$ cat src/rtl/div_16x8_seq.sv
// rtl/div_16x8_seq.sv - sequential 16/8 restoring divider, one quotient bit per cycle, valid/ready on both sides
// Optional truncated-quotient mode enabled by defining APPROX_DIV_EN (skips TRUNC_BITS low quotient bits).
module div_16x8_seq #(
  parameter int TRUNC_BITS = 4
) (
  input  logic        clk,
  input  logic        rst,
  input  logic        in_valid,
  output logic        in_ready,
  input  logic [15:0] dividend,
  input  logic [7:0]  divisor,
  output logic        out_valid,
  input  logic        out_ready,
  output logic [15:0] quotient,
  output logic [7:0]  remainder,
  output logic        div_by_zero
);

`ifdef APPROX_DIV_EN
  localparam bit APPROX = 1'b1;
`else
  localparam bit APPROX = 1'b0;
`endif

  // Number of low quotient bits that are never computed; zero in the exact build.
  localparam int         SKIP     = APPROX ? TRUNC_BITS : 0;
  localparam logic [3:0] CNT_LOAD = 4'(15 - SKIP);

  localparam logic [1:0] IDLE = 2'd0;
  localparam logic [1:0] CALC = 2'd1;
  localparam logic [1:0] DONE = 2'd2;

  logic [1:0]  state;
  logic [3:0]  cnt;
  logic [15:0] dvd_sh;
  logic [7:0]  dvs;
  logic [8:0]  p;
  logic [14:0] q;

  logic [8:0]  p_sh;
  logic [8:0]  p_next;
  logic        q_bit;
  logic [15:0] q_next;

  // One restoring step: shift the next dividend bit into the 9-bit partial remainder, then trial-subtract.
  always_comb begin
    p_sh   = 9'({p, dvd_sh[15]});
    q_bit  = (p_sh >= {1'b0, dvs});
    p_next = q_bit ? (p_sh - {1'b0, dvs}) : p_sh;
    q_next = {q, q_bit};
  end

  assign in_ready  = (state == IDLE);
  assign out_valid = (state == DONE);

  always_ff @(posedge clk or posedge rst) begin
    if (rst) begin
      state       <= IDLE;
      cnt         <= 4'd0;
      dvd_sh      <= 16'd0;
      dvs         <= 8'd0;
      p           <= 9'd0;
      q           <= 15'd0;
      quotient    <= 16'd0;
      remainder   <= 8'd0;
      div_by_zero <= 1'b0;
    end else begin
      case (state)
        IDLE: begin
          if (in_valid) begin
            if (divisor == 8'd0) begin
              quotient    <= 16'hFFFF;
              remainder   <= dividend[7:0];
              div_by_zero <= 1'b1;
              state       <= DONE;
            end else begin
              dvd_sh      <= dividend;
              dvs         <= divisor;
              p           <= 9'd0;
              q           <= 15'd0;
              cnt         <= CNT_LOAD;
              div_by_zero <= 1'b0;
              state       <= CALC;
            end
          end
        end
        CALC: begin
          dvd_sh <= {dvd_sh[14:0], 1'b0};
          p      <= p_next;
          q      <= q_next[14:0];
          if (cnt == 4'd0) begin
            // Truncated mode: computed bits sit low in q_next and are realigned to the top.
            quotient  <= q_next << SKIP;
            remainder <= APPROX ? 8'd0 : p_next[7:0];
            state     <= DONE;
          end else begin
            cnt <= cnt - 4'd1;
          end
        end
        DONE: begin
          if (out_ready) begin
            state <= IDLE;
          end
        end
        default: state <= IDLE;
      endcase
    end
  end

endmodule

$ cat config.mk
export PLATFORM = ihp-sg13g2
export DESIGN_NAME = div_16x8_seq
export DESIGN_NICKNAME = d
export VERILOG_FILES = /design/src/rtl/div_16x8_seq.sv
export SDC_FILE = /design/constraint.sdc
export NUM_CORES = 1
export LEC_CHECK = 0
export BUFFER_PORTS_ARGS = -buffer_cell sg13g2_buf_2
export CAP_MARGIN = 20
export CORE_ASPECT_RATIO = 1.25
export CORE_MARGIN = 30
export CORE_UTILIZATION = 30
export CTS_CLUSTER_DIAMETER = 200
export DETAILED_ROUTE_END_ITERATION = 10
export GPL_ROUTABILITY_DRIVEN = 0
export PLACE_DENSITY = 0.5
export SLEW_MARGIN = 10
export SYNTH_ARGS = -nofsm -noshare
export SYNTH_HDL_FRONTEND = slang
export SYNTH_SLANG_ARGS = --single-unit
export TNS_END_PERCENT = 1
$ cat constraint.sdc
create_clock -name clk -period 4.5 [get_ports clk]
set_clock_uncertainty 0.05 [all_clocks]
set_input_delay 1.35 -clock clk [delete_from_list [all_inputs] [get_ports clk]]
set_output_delay 1.35 -clock clk [all_outputs]
set_load 0.01 [all_outputs]
======== Yosys cells after proc, flatten, opt, wreduce, memory -nomap -nowiden ========
Index checks and enable logic that the tools add are counted.
Widths: inputs -> output; s select.
cells by class
  $add $sub $neg .......................... 2
  $lt $le $gt $ge ......................... 1
  equal/unequal tests ..................... 8
  multiplexer cells ....................... 28
  bitwise logic cells ..................... 1
  reductions and logical operators ........ 10
operator list
  kind                 number
  $mux 16              5
  $pmux 16 s2          2
  $mux 8               6
  $pmux 8 s2           2
  $mux 15              2
  $pmux 15 s2          1
  $mux 4               3
  $ge 9x8->1           1
  $reduce_and 3->1     3
  $logic_not 8->1      1
  $mux 2               4
  $ne 2x2->1 const B   4
  $pmux 4 s2           1
  $reduce_and 4->1     2
  $sub 8x8->8          1
  $pmux 2 s3           1
  $logic_not 4->1      1
  $ne 2x1->1 const B   2
  $sub 4x1->4 const B  1
  $eq 2x1->1 const B   1
  $eq 2x2->1 const B   1
  $logic_not 2->1      1
  $reduce_and 2->1     1
  $reduce_bool 2->1    1
  2 further kinds      2
word-level totals
  register bits ........................... 78
  input bits .............................. 28
  word-level logic and storage cells ...... 59

======== Longest topological paths before layout ========
Gate-level depths: netlist of the first run.
  depth after elaboration ................. 4
  depth in mapped cells ................... 9

======== Least setup slack after synthesis of the first run ========
No wires, ideal clock.
  path kind ............................... in2reg
  start point ............................. input port divisor[2]
  end point ............................... register dvd_sh[10]
  setup time .............................. 0.126 ns
  data arrival time ....................... 2.208 ns
  required time ........................... 4.324 ns
  slack ................................... 2.116 ns
  stages .................................. 8
  path buffers ............................ 3
  path through ............................ nor4_1 > nand2_1 > a21oi_1 > or2_1 > buf_1 > buf_2 > buf_1 > o21ai_1
on the way
  longest elaborated chain between the ends .. 3
RTL lines
  item                        RTL line  RTL
  start: declaration          11        input logic [7:0] divisor,
  $logic_not 8->1             71        if (divisor == 8'd0) begin
  $ne 2x2->1 (no line)        n/a
  $reduce_and 3->1 (no line)  n/a
  end signal: assignment      77        dvd_sh <= dividend;
  end signal: assignment      88        dvd_sh <= {dvd_sh[14:0], 1'b0};
  end: declaration            35        logic [15:0] dvd_sh;
No other way between the ends.
A chain may end at the register's enable or synchronous reset.

======== Worst setup path in the final report of the first run ========
  start point ............................. input port divisor[6]
  end point ............................... register quotient[6]
on the way
  longest elaborated chain between the ends .. 3
RTL lines
  item                        RTL line  RTL
  $logic_not 8->1             71
  $ne 2x1->1 (no line)        n/a
  $reduce_and 4->1 (no line)  n/a
  end signal: assignment      93        quotient <= q_next << SKIP;
  end: declaration            14        output logic [15:0] quotient,
No other way between the ends.

==> flow_metrics.tcl, run 1 <==
set metrics [dict create \
    outcome "complete, but fails checks" \
    failed_checks "fanout limit" \
    max_slew_margin 0.851 \
    seq_area_frac_synth 0.543 \
    coreArea_um2 23200 \
    yosys_register_bits 78 \
    n_fill_cell 1526 \
    postCtsSetupRepairBufs 0 \
    num_vias 3146 \
    cts_sinks 78 \
    critPathLaunchType "primary input" \
    final_common_cell "dfrbpq_1" \
    avgRoutedWirePerCell_um 28.2 \
    synth_cells 422 \
    via_per_inst 6.16 \
    power.density_nw_per_um2 404 \
    path_cells "buf_2 > nor4_1 > nand2_1 > a22oi_1 > buf_1 > buf_1 > buf_2 > buf_1 > o21ai_1 > o21ai_1" \
    multi_input_area_um2 2740 \
    root_buffer "buf_8" \
    antenna_found_initial 0 \
    dpl_worst_slack_ps 1300 \
    path_common_cell "buf_1" \
    io_buffers 54 \
    ir_drop_uv 16100 \
    num_antenna_cells 0 \
    grt_pass1_vias 3264 \
    ant_nets 0 \
    cp_num_buf_inv 5 \
    grtUsageTotal 0.0432 \
    crit_type "primary input to flop" \
    required_ps 4610 \
    rsz0062_at_grt "false" \
    cts_buffer_depth 2 \
    final_cell_area_um2 8330 \
    cts_resized 0 \
    total_power_mw 3.36 \
    syn2layout_area_growth_pct 18.4 \
    finalNetCount 539 \
    critPathMaxStageDelay_ps 270 \
    hold_viol 0 \
    min-delay-start "dvd_sh[8]" \
    path_clk_slew_ps 30 \
    drv_fanout 1 \
    cp_data_arrival_time_ps 3000 \
    drv_slew 0 \
    avgSynthCellArea_um2 16.7 \
    critPathTopFamily "buffers and inverters" \
    worstMarginPinSlew_ps 374 \
    drt_iter0_markers 176 \
    tapCellCount 0 \
    end_kind "flop" \
    drcViolationCount 0 \
    hp-class "flop to flop" \
    cts_tree "done" \
    grt_remaining_overflow 0 \
    setup_tns_ps 0 \
    crit_start "divisor[6]" \
    synth-warning-count 1 \
    fin_util 0.359 \
    dp_hpwl_um 11300 \
    start_util 0.303 \
    finalCritPeriodShare 0.642 \
    drtPass1Iterations 4 \
    cts_max_level 4 \
    holdBufCountCts 0 \
    fmax_mhz 346 \
    p_leak_nw 969 \
    cts_buffers 17 \
    grt_start_max_net_pins 17 \
    dpl-instance-area_um2 7570 \
    cp_max_fo 8 \
    setup_ws_ps 1610 \
    insertion_delay_ps 300 \
    chipHeight_um 231 \
    setup_viol 0 \
    cap_violations 0 \
    grt_first_pass_wirelength_um 22200 \
    slowest_stage "a22oi_1" \
    drt_wl_total_um 14400 \
    ys_types 31 \
    layout_min_cycle_time_ps 2890 \
    rows 45 \
    synthesis.area_um2 7030 \
    drive_gt1_frac 0.153 \
    syn-num-nets 450 \
    seq_area_um2 3820 \
    die_w_um 197 \
    layout.cells.most_common_list "78 x dfrbpq_1, 71 x o21ai_1, 55 x buf_2, 42 x inv_1, 41 x nand2_1" \
    io_pins 55 \
    r2r_start "state[0]" \
    dieArea_um2 45500 \
]
## worst register-to-register path, stage delays in order, from the launching register on
cell      delay (ps)
dfrbpq_1         220
nand2b_1         200
or3_1            280
a22oi_1          260
buf_1            220
buf_1            200
buf_2            170
buf_1            170
o21ai_1           80
o21ai_1           40
## path summary, 6_finish.rpt
path	endpoint	slack (ps)	cells past startpoint
setup / recovery	quotient[6]	1610	10
hold / removal	dvd_sh[8]	230	2
setup reg to reg	quotient[6]	2480	9
hold reg to reg	dvd_sh[8]	230	2
max in group asynchronous	dvs[2]	2350	5
min in group asynchronous	dvd_sh[1]	1340	2
## metal layers
metal	vias to the layer above	wire length [um]	part of all wire	track usage
Metal5	-	7	0.00049	0
Metal4	2	147	0.010	0.000192
Metal3	37	5870	0.41	0.0642
Metal2	1427	8360	0.58	0.114
Metal1	1680	-	-	-
## sequential cells by signal, indices dropped and copies added (netlist names)
register / cells
cnt: 4
dvd_sh: 16
p: 8
state: 2
div_by_zero: 1
quotient: 16
q: 15
dvs: 8
remainder: 8
## cell type report
type,count,area share
flip-flops and latches,78,0.459
multi-input cells,279,0.329
repair buffers,95,0.0948
clock buffers,17,0.0900
inverters,40,0.0261
clock inverters,2,0.00131
## logic make-up after synthesis
logic type,count (synthesis),share of synthesized area
flops,78,0.543
xor+xnor,10,0.0206
simple gates,127,0.159
compound gates,131,0.182
buf+inv,65,0.0668
mux,11,0.0284
## power breakdown
| part | total (mW) | switching (mW) | internal, mW |
|---|---|---|---|
| Combinational | 1.06 | 0.606 | 0.459 |
| Sequential | 1.54 | 0.146 | 1.39 |
| Clock | 0.760 | 0.227 | 0.532 |
| Total | 3.36 | 0.979 | 2.38 |
## synthesized netlist by cell type
cell type,n,area (um^2)
dfrbpq_1,78,3820
mux2_1,11,200
and4_1,1,14.5
nand3_1,4,36.3
or2_2,1,10.9
nor4_1,4,43.5
nor2b_1,9,81.6
a221oi_1,7,102
nor2_1,12,87.1
and2_1,19,172
or3_1,4,50.8
or2_1,5,45.4
xnor2_1,9,131
nor2b_2,1,12.7
xor2_1,1,14.5
nor3_1,3,27.2
buf_2,8,72.6
buf_4,1,14.5
a22oi_1,22,239
o21ai_1,71,644
nand2b_1,15,136
nor2_2,3,32.7
or4_1,1,14.5
inv_1,40,218
buf_8,3,70.8
nand2b_2,1,14.5
a21oi_1,27,245
a21o_1,4,50.8
nand2_1,41,298
and3_1,3,38.1
buf_1,13,94.3
## per-stage QoR
step | cells | hold slack, ps
floorplan | 422 | 212
global placement | 492 | 221
detailed placement | 492 | 226
CTS | 511 | 234
global route | 511 | 240
finish | 511 | 232
No activity file was read; power rests on OpenSTA's default activity.
==> inputs of run 2 (changes only) <==
--- a/config.mk
+++ b/config.mk
@@ -5,6 +5,7 @@
 export SDC_FILE = /design/constraint.sdc
 export NUM_CORES = 1
 export LEC_CHECK = 0
+export ABC_AREA = 1
 export BUFFER_PORTS_ARGS = -buffer_cell sg13g2_buf_2
 export CAP_MARGIN = 20
 export CORE_ASPECT_RATIO = 1.25
@@ -13,7 +14,7 @@
 export CTS_CLUSTER_DIAMETER = 200
 export DETAILED_ROUTE_END_ITERATION = 10
 export GPL_ROUTABILITY_DRIVEN = 0
-export PLACE_DENSITY = 0.5
+export PLACE_DENSITY = 0.51
 export SLEW_MARGIN = 10
 export SYNTH_ARGS = -nofsm -noshare
 export SYNTH_HDL_FRONTEND = slang
==> constraint.sdc (replaced) <==
create_clock -name clk -period 2.8 [get_ports clk]
set_clock_uncertainty 0.05 [all_clocks]
set_input_delay 0.84 -clock clk [delete_from_list [all_inputs] [get_ports clk]]
set_output_delay 0.84 -clock clk [all_outputs]
set_load 0.01 [all_outputs]
==> run 2 against run 1 <==
  * The run still ends with fanout limit unresolved
  * Non-clock buffer count increased by 2
  * Final cell count increased by 1.6%
  * Hold slack improved by 5.0 ps
  * Global-route usage decreased by 0.18 points
==> flow_metrics.tcl, run 2 <==
set metrics [dict create \
    seq_area_um2 3820 \
    yosys-top-cells-count "92 x nand2_1, 78 x dfrbpq_1, 52 x o21ai_1, 43 x inv_1, 30 x a21oi_1" \
    power.density_nw_per_um2 652 \
    finalCritPeriodShare 0.682 \
    avgSynthCellArea_um2 15.9 \
    synth_area_leaders "dfrbpq_1 57%, nand2_1 10%, o21ai_1 7.0%" \
    path_cells "buf_2 > nor4_1 > and2_1 > nand2_1 > nand2_1 > buf_1 > buf_1 > buf_1 > nor2_1 > a21oi_1" \
    coreArea_um2 22200 \
    drv_slew 0 \
    die_w_um 194 \
    grt_pass1_vias 3139 \
    seq_area_frac_synth 0.570 \
    required_ps 2910 \
    cts_buffers 17 \
    worstMarginPinSlew_ps 230 \
    cts_buffer_depth 2 \
    grt_start_max_net_pins 17 \
    rows 44 \
    biggestRegsByFlops "dvd_sh x16, quotient x16, q x15" \
    synth_most_common_cell "nand2_1" \
    cts_max_level 4 \
    dieArea_um2 44000 \
    drtPass1Iterations 4 \
    wl_metal2_um 7450 \
    final_common_cell "nand2_1" \
    slowest_stage "buf_1" \
    total_power_mw 5.31 \
    grt_remaining_overflow 0 \
    multi_input_area_um2 2470 \
    critPathMaxStageDelay_ps 190 \
    num_vias 2905 \
    setup_tns_ps 0 \
    finalNetCount 547 \
    path_clk_slew_ps 30 \
    wl_metal3_um 5300 \
    ys.flop_type "dfrbpq_1" \
    synth-warning-count 1 \
    synth_cells 421 \
    fmax_mhz 523 \
    cap_violations 0 \
    synth.top_cell.area_share 0.570 \
    setup_viol 0 \
    end_kind "flop" \
    chipHeight_um 227 \
    crit_type "primary input to flop" \
    layout_min_cycle_time_ps 1910 \
    cts_tree "done" \
    outcome "complete, but fails checks" \
    start_util 0.302 \
    tapCellCount 0 \
    dp_hpwl_um 10400 \
    io_buffers 54 \
    cts_sinks 78 \
    setup_ws_ps 890 \
    grt_first_pass_wirelength_um 20300 \
    n_fill_cell 1434 \
    insertion_delay_ps 290 \
    cp_max_fo 8 \
    hp-class "flop to flop" \
    yosys_register_bits 78 \
    dpl_worst_slack_ps 575 \
    ys_types 21 \
    rsz0062_at_grt "false" \
    drive_gt1_frac 0.183 \
    holdBufCountCts 0 \
    max_slew_margin 0.908 \
    root_buffer "buf_8" \
    metal4_length_um 92 \
    via_per_inst 5.60 \
    synthesis.area_um2 6710 \
    path_common_cell "buf_1" \
    ant_nets 0 \
    layout.cells.most_common_list "92 x nand2_1, 78 x dfrbpq_1, 54 x buf_2, 52 x o21ai_1, 45 x inv_1" \
    drcViolationCount 0 \
    postCtsSetupRepairBufs 0 \
    grtUsageTotal 0.0414 \
    io_pins 55 \
    ir_drop_uv 5480 \
    p_leak_nw 924 \
    whs_ps 237 \
    syn-num-nets 449 \
    critPathLaunchType "primary input" \
    num_antenna_cells 0 \
    avgRoutedWirePerCell_um 24.8 \
    synth_largest_area_cell "dfrbpq_1" \
    drv_fanout 1 \
    drt_wl_total_um 12900 \
    drt_iter0_markers 75 \
    antenna_found_initial 0 \
    cp_data_arrival_time_ps 2020 \
    failed_checks "fanout limit" \
    syn2layout_area_growth_pct 21.3 \
    cts_resized 0 \
    hold_viol 0 \
]
-- run 2: cell types whose count changed after synthesis, moves of 5 or more --
cell / before / now
or2_1: 5 / 0
nor2_1: 12 / 22
a221oi_1: 7 / 0
inv_2: 0 / 7
buf_2: 8 / 0
a22oi_1: 22 / 2
o21ai_1: 71 / 52
and2_1: 19 / 2
buf_1: 13 / 18
nand2_1: 41 / 92
a21o_1: 4 / 13
nand2_2: 0 / 7
mux2_1: 11 / 2
a21oi_2: 0 / 7
-- run 2: worst paths after layout --
kind / from / cells after the start / to / slack (ps)
max in group asynchronous: rst / 4 / dvd_sh[2] / 1350
max: divisor[6] / 10 / dvd_sh[4] / 890
min: q[7] / 2 / q[7] / 240
max reg2reg: dvs[0] / 18 / remainder[5] / 1150
min in group asynchronous: rst / 2 / quotient[8] / 830
min reg2reg: q[7] / 2 / q[7] / 240
-- run 2: layer usage --
| layer | GRT usage | share of wire |
|---|---|---|
| Metal5 | 0 | 0.0019 |
| Metal4 | 0 | 0.0071 |
| Metal3 | 0.0622 | 0.41 |
| Metal2 | 0.108 | 0.58 |
-- run 2: critical path: cells and delay by family --
family	cells	cell delay, ps
simple gates	5	530
buf+inv	4	580
compound gates	1	70
-- run 2: cell type report --
cell class	count	share of cell area
Inverter	50	0.0350
Timing Repair Buffer	97	0.0985
Clock inverter	2	0.00134
Sequential cell	78	0.469
Clock buffer	17	0.0921
Multi-Input combinational cell	275	0.304
-- run 2: per-stage QoR --
stage	area, um^2	cells	utilization
2_1_floorplan	6710	421	-
3_3_place_gp	7380	500	0.332
3_5_place_dp	7380	500	0.332
4_1_cts	8140	519	0.367
5_1_grt	8140	519	0.367
6_report	8140	519	0.367
-- run 2: cells by family after synthesis --
group	Yosys count	share of synthesized area
mux	2	0.00541
compound gates	104	0.154
buf+inv	68	0.0619
xor+xnor	10	0.0216
simple gates	159	0.187
flops	78	0.570
-- run 2: report_power, final --
group | internal (mW) | switching, mW | total, mW
clock network | 0.855 | 0.353 | 1.21
logic | 0.661 | 0.983 | 1.64
registers | 2.27 | 0.180 | 2.45
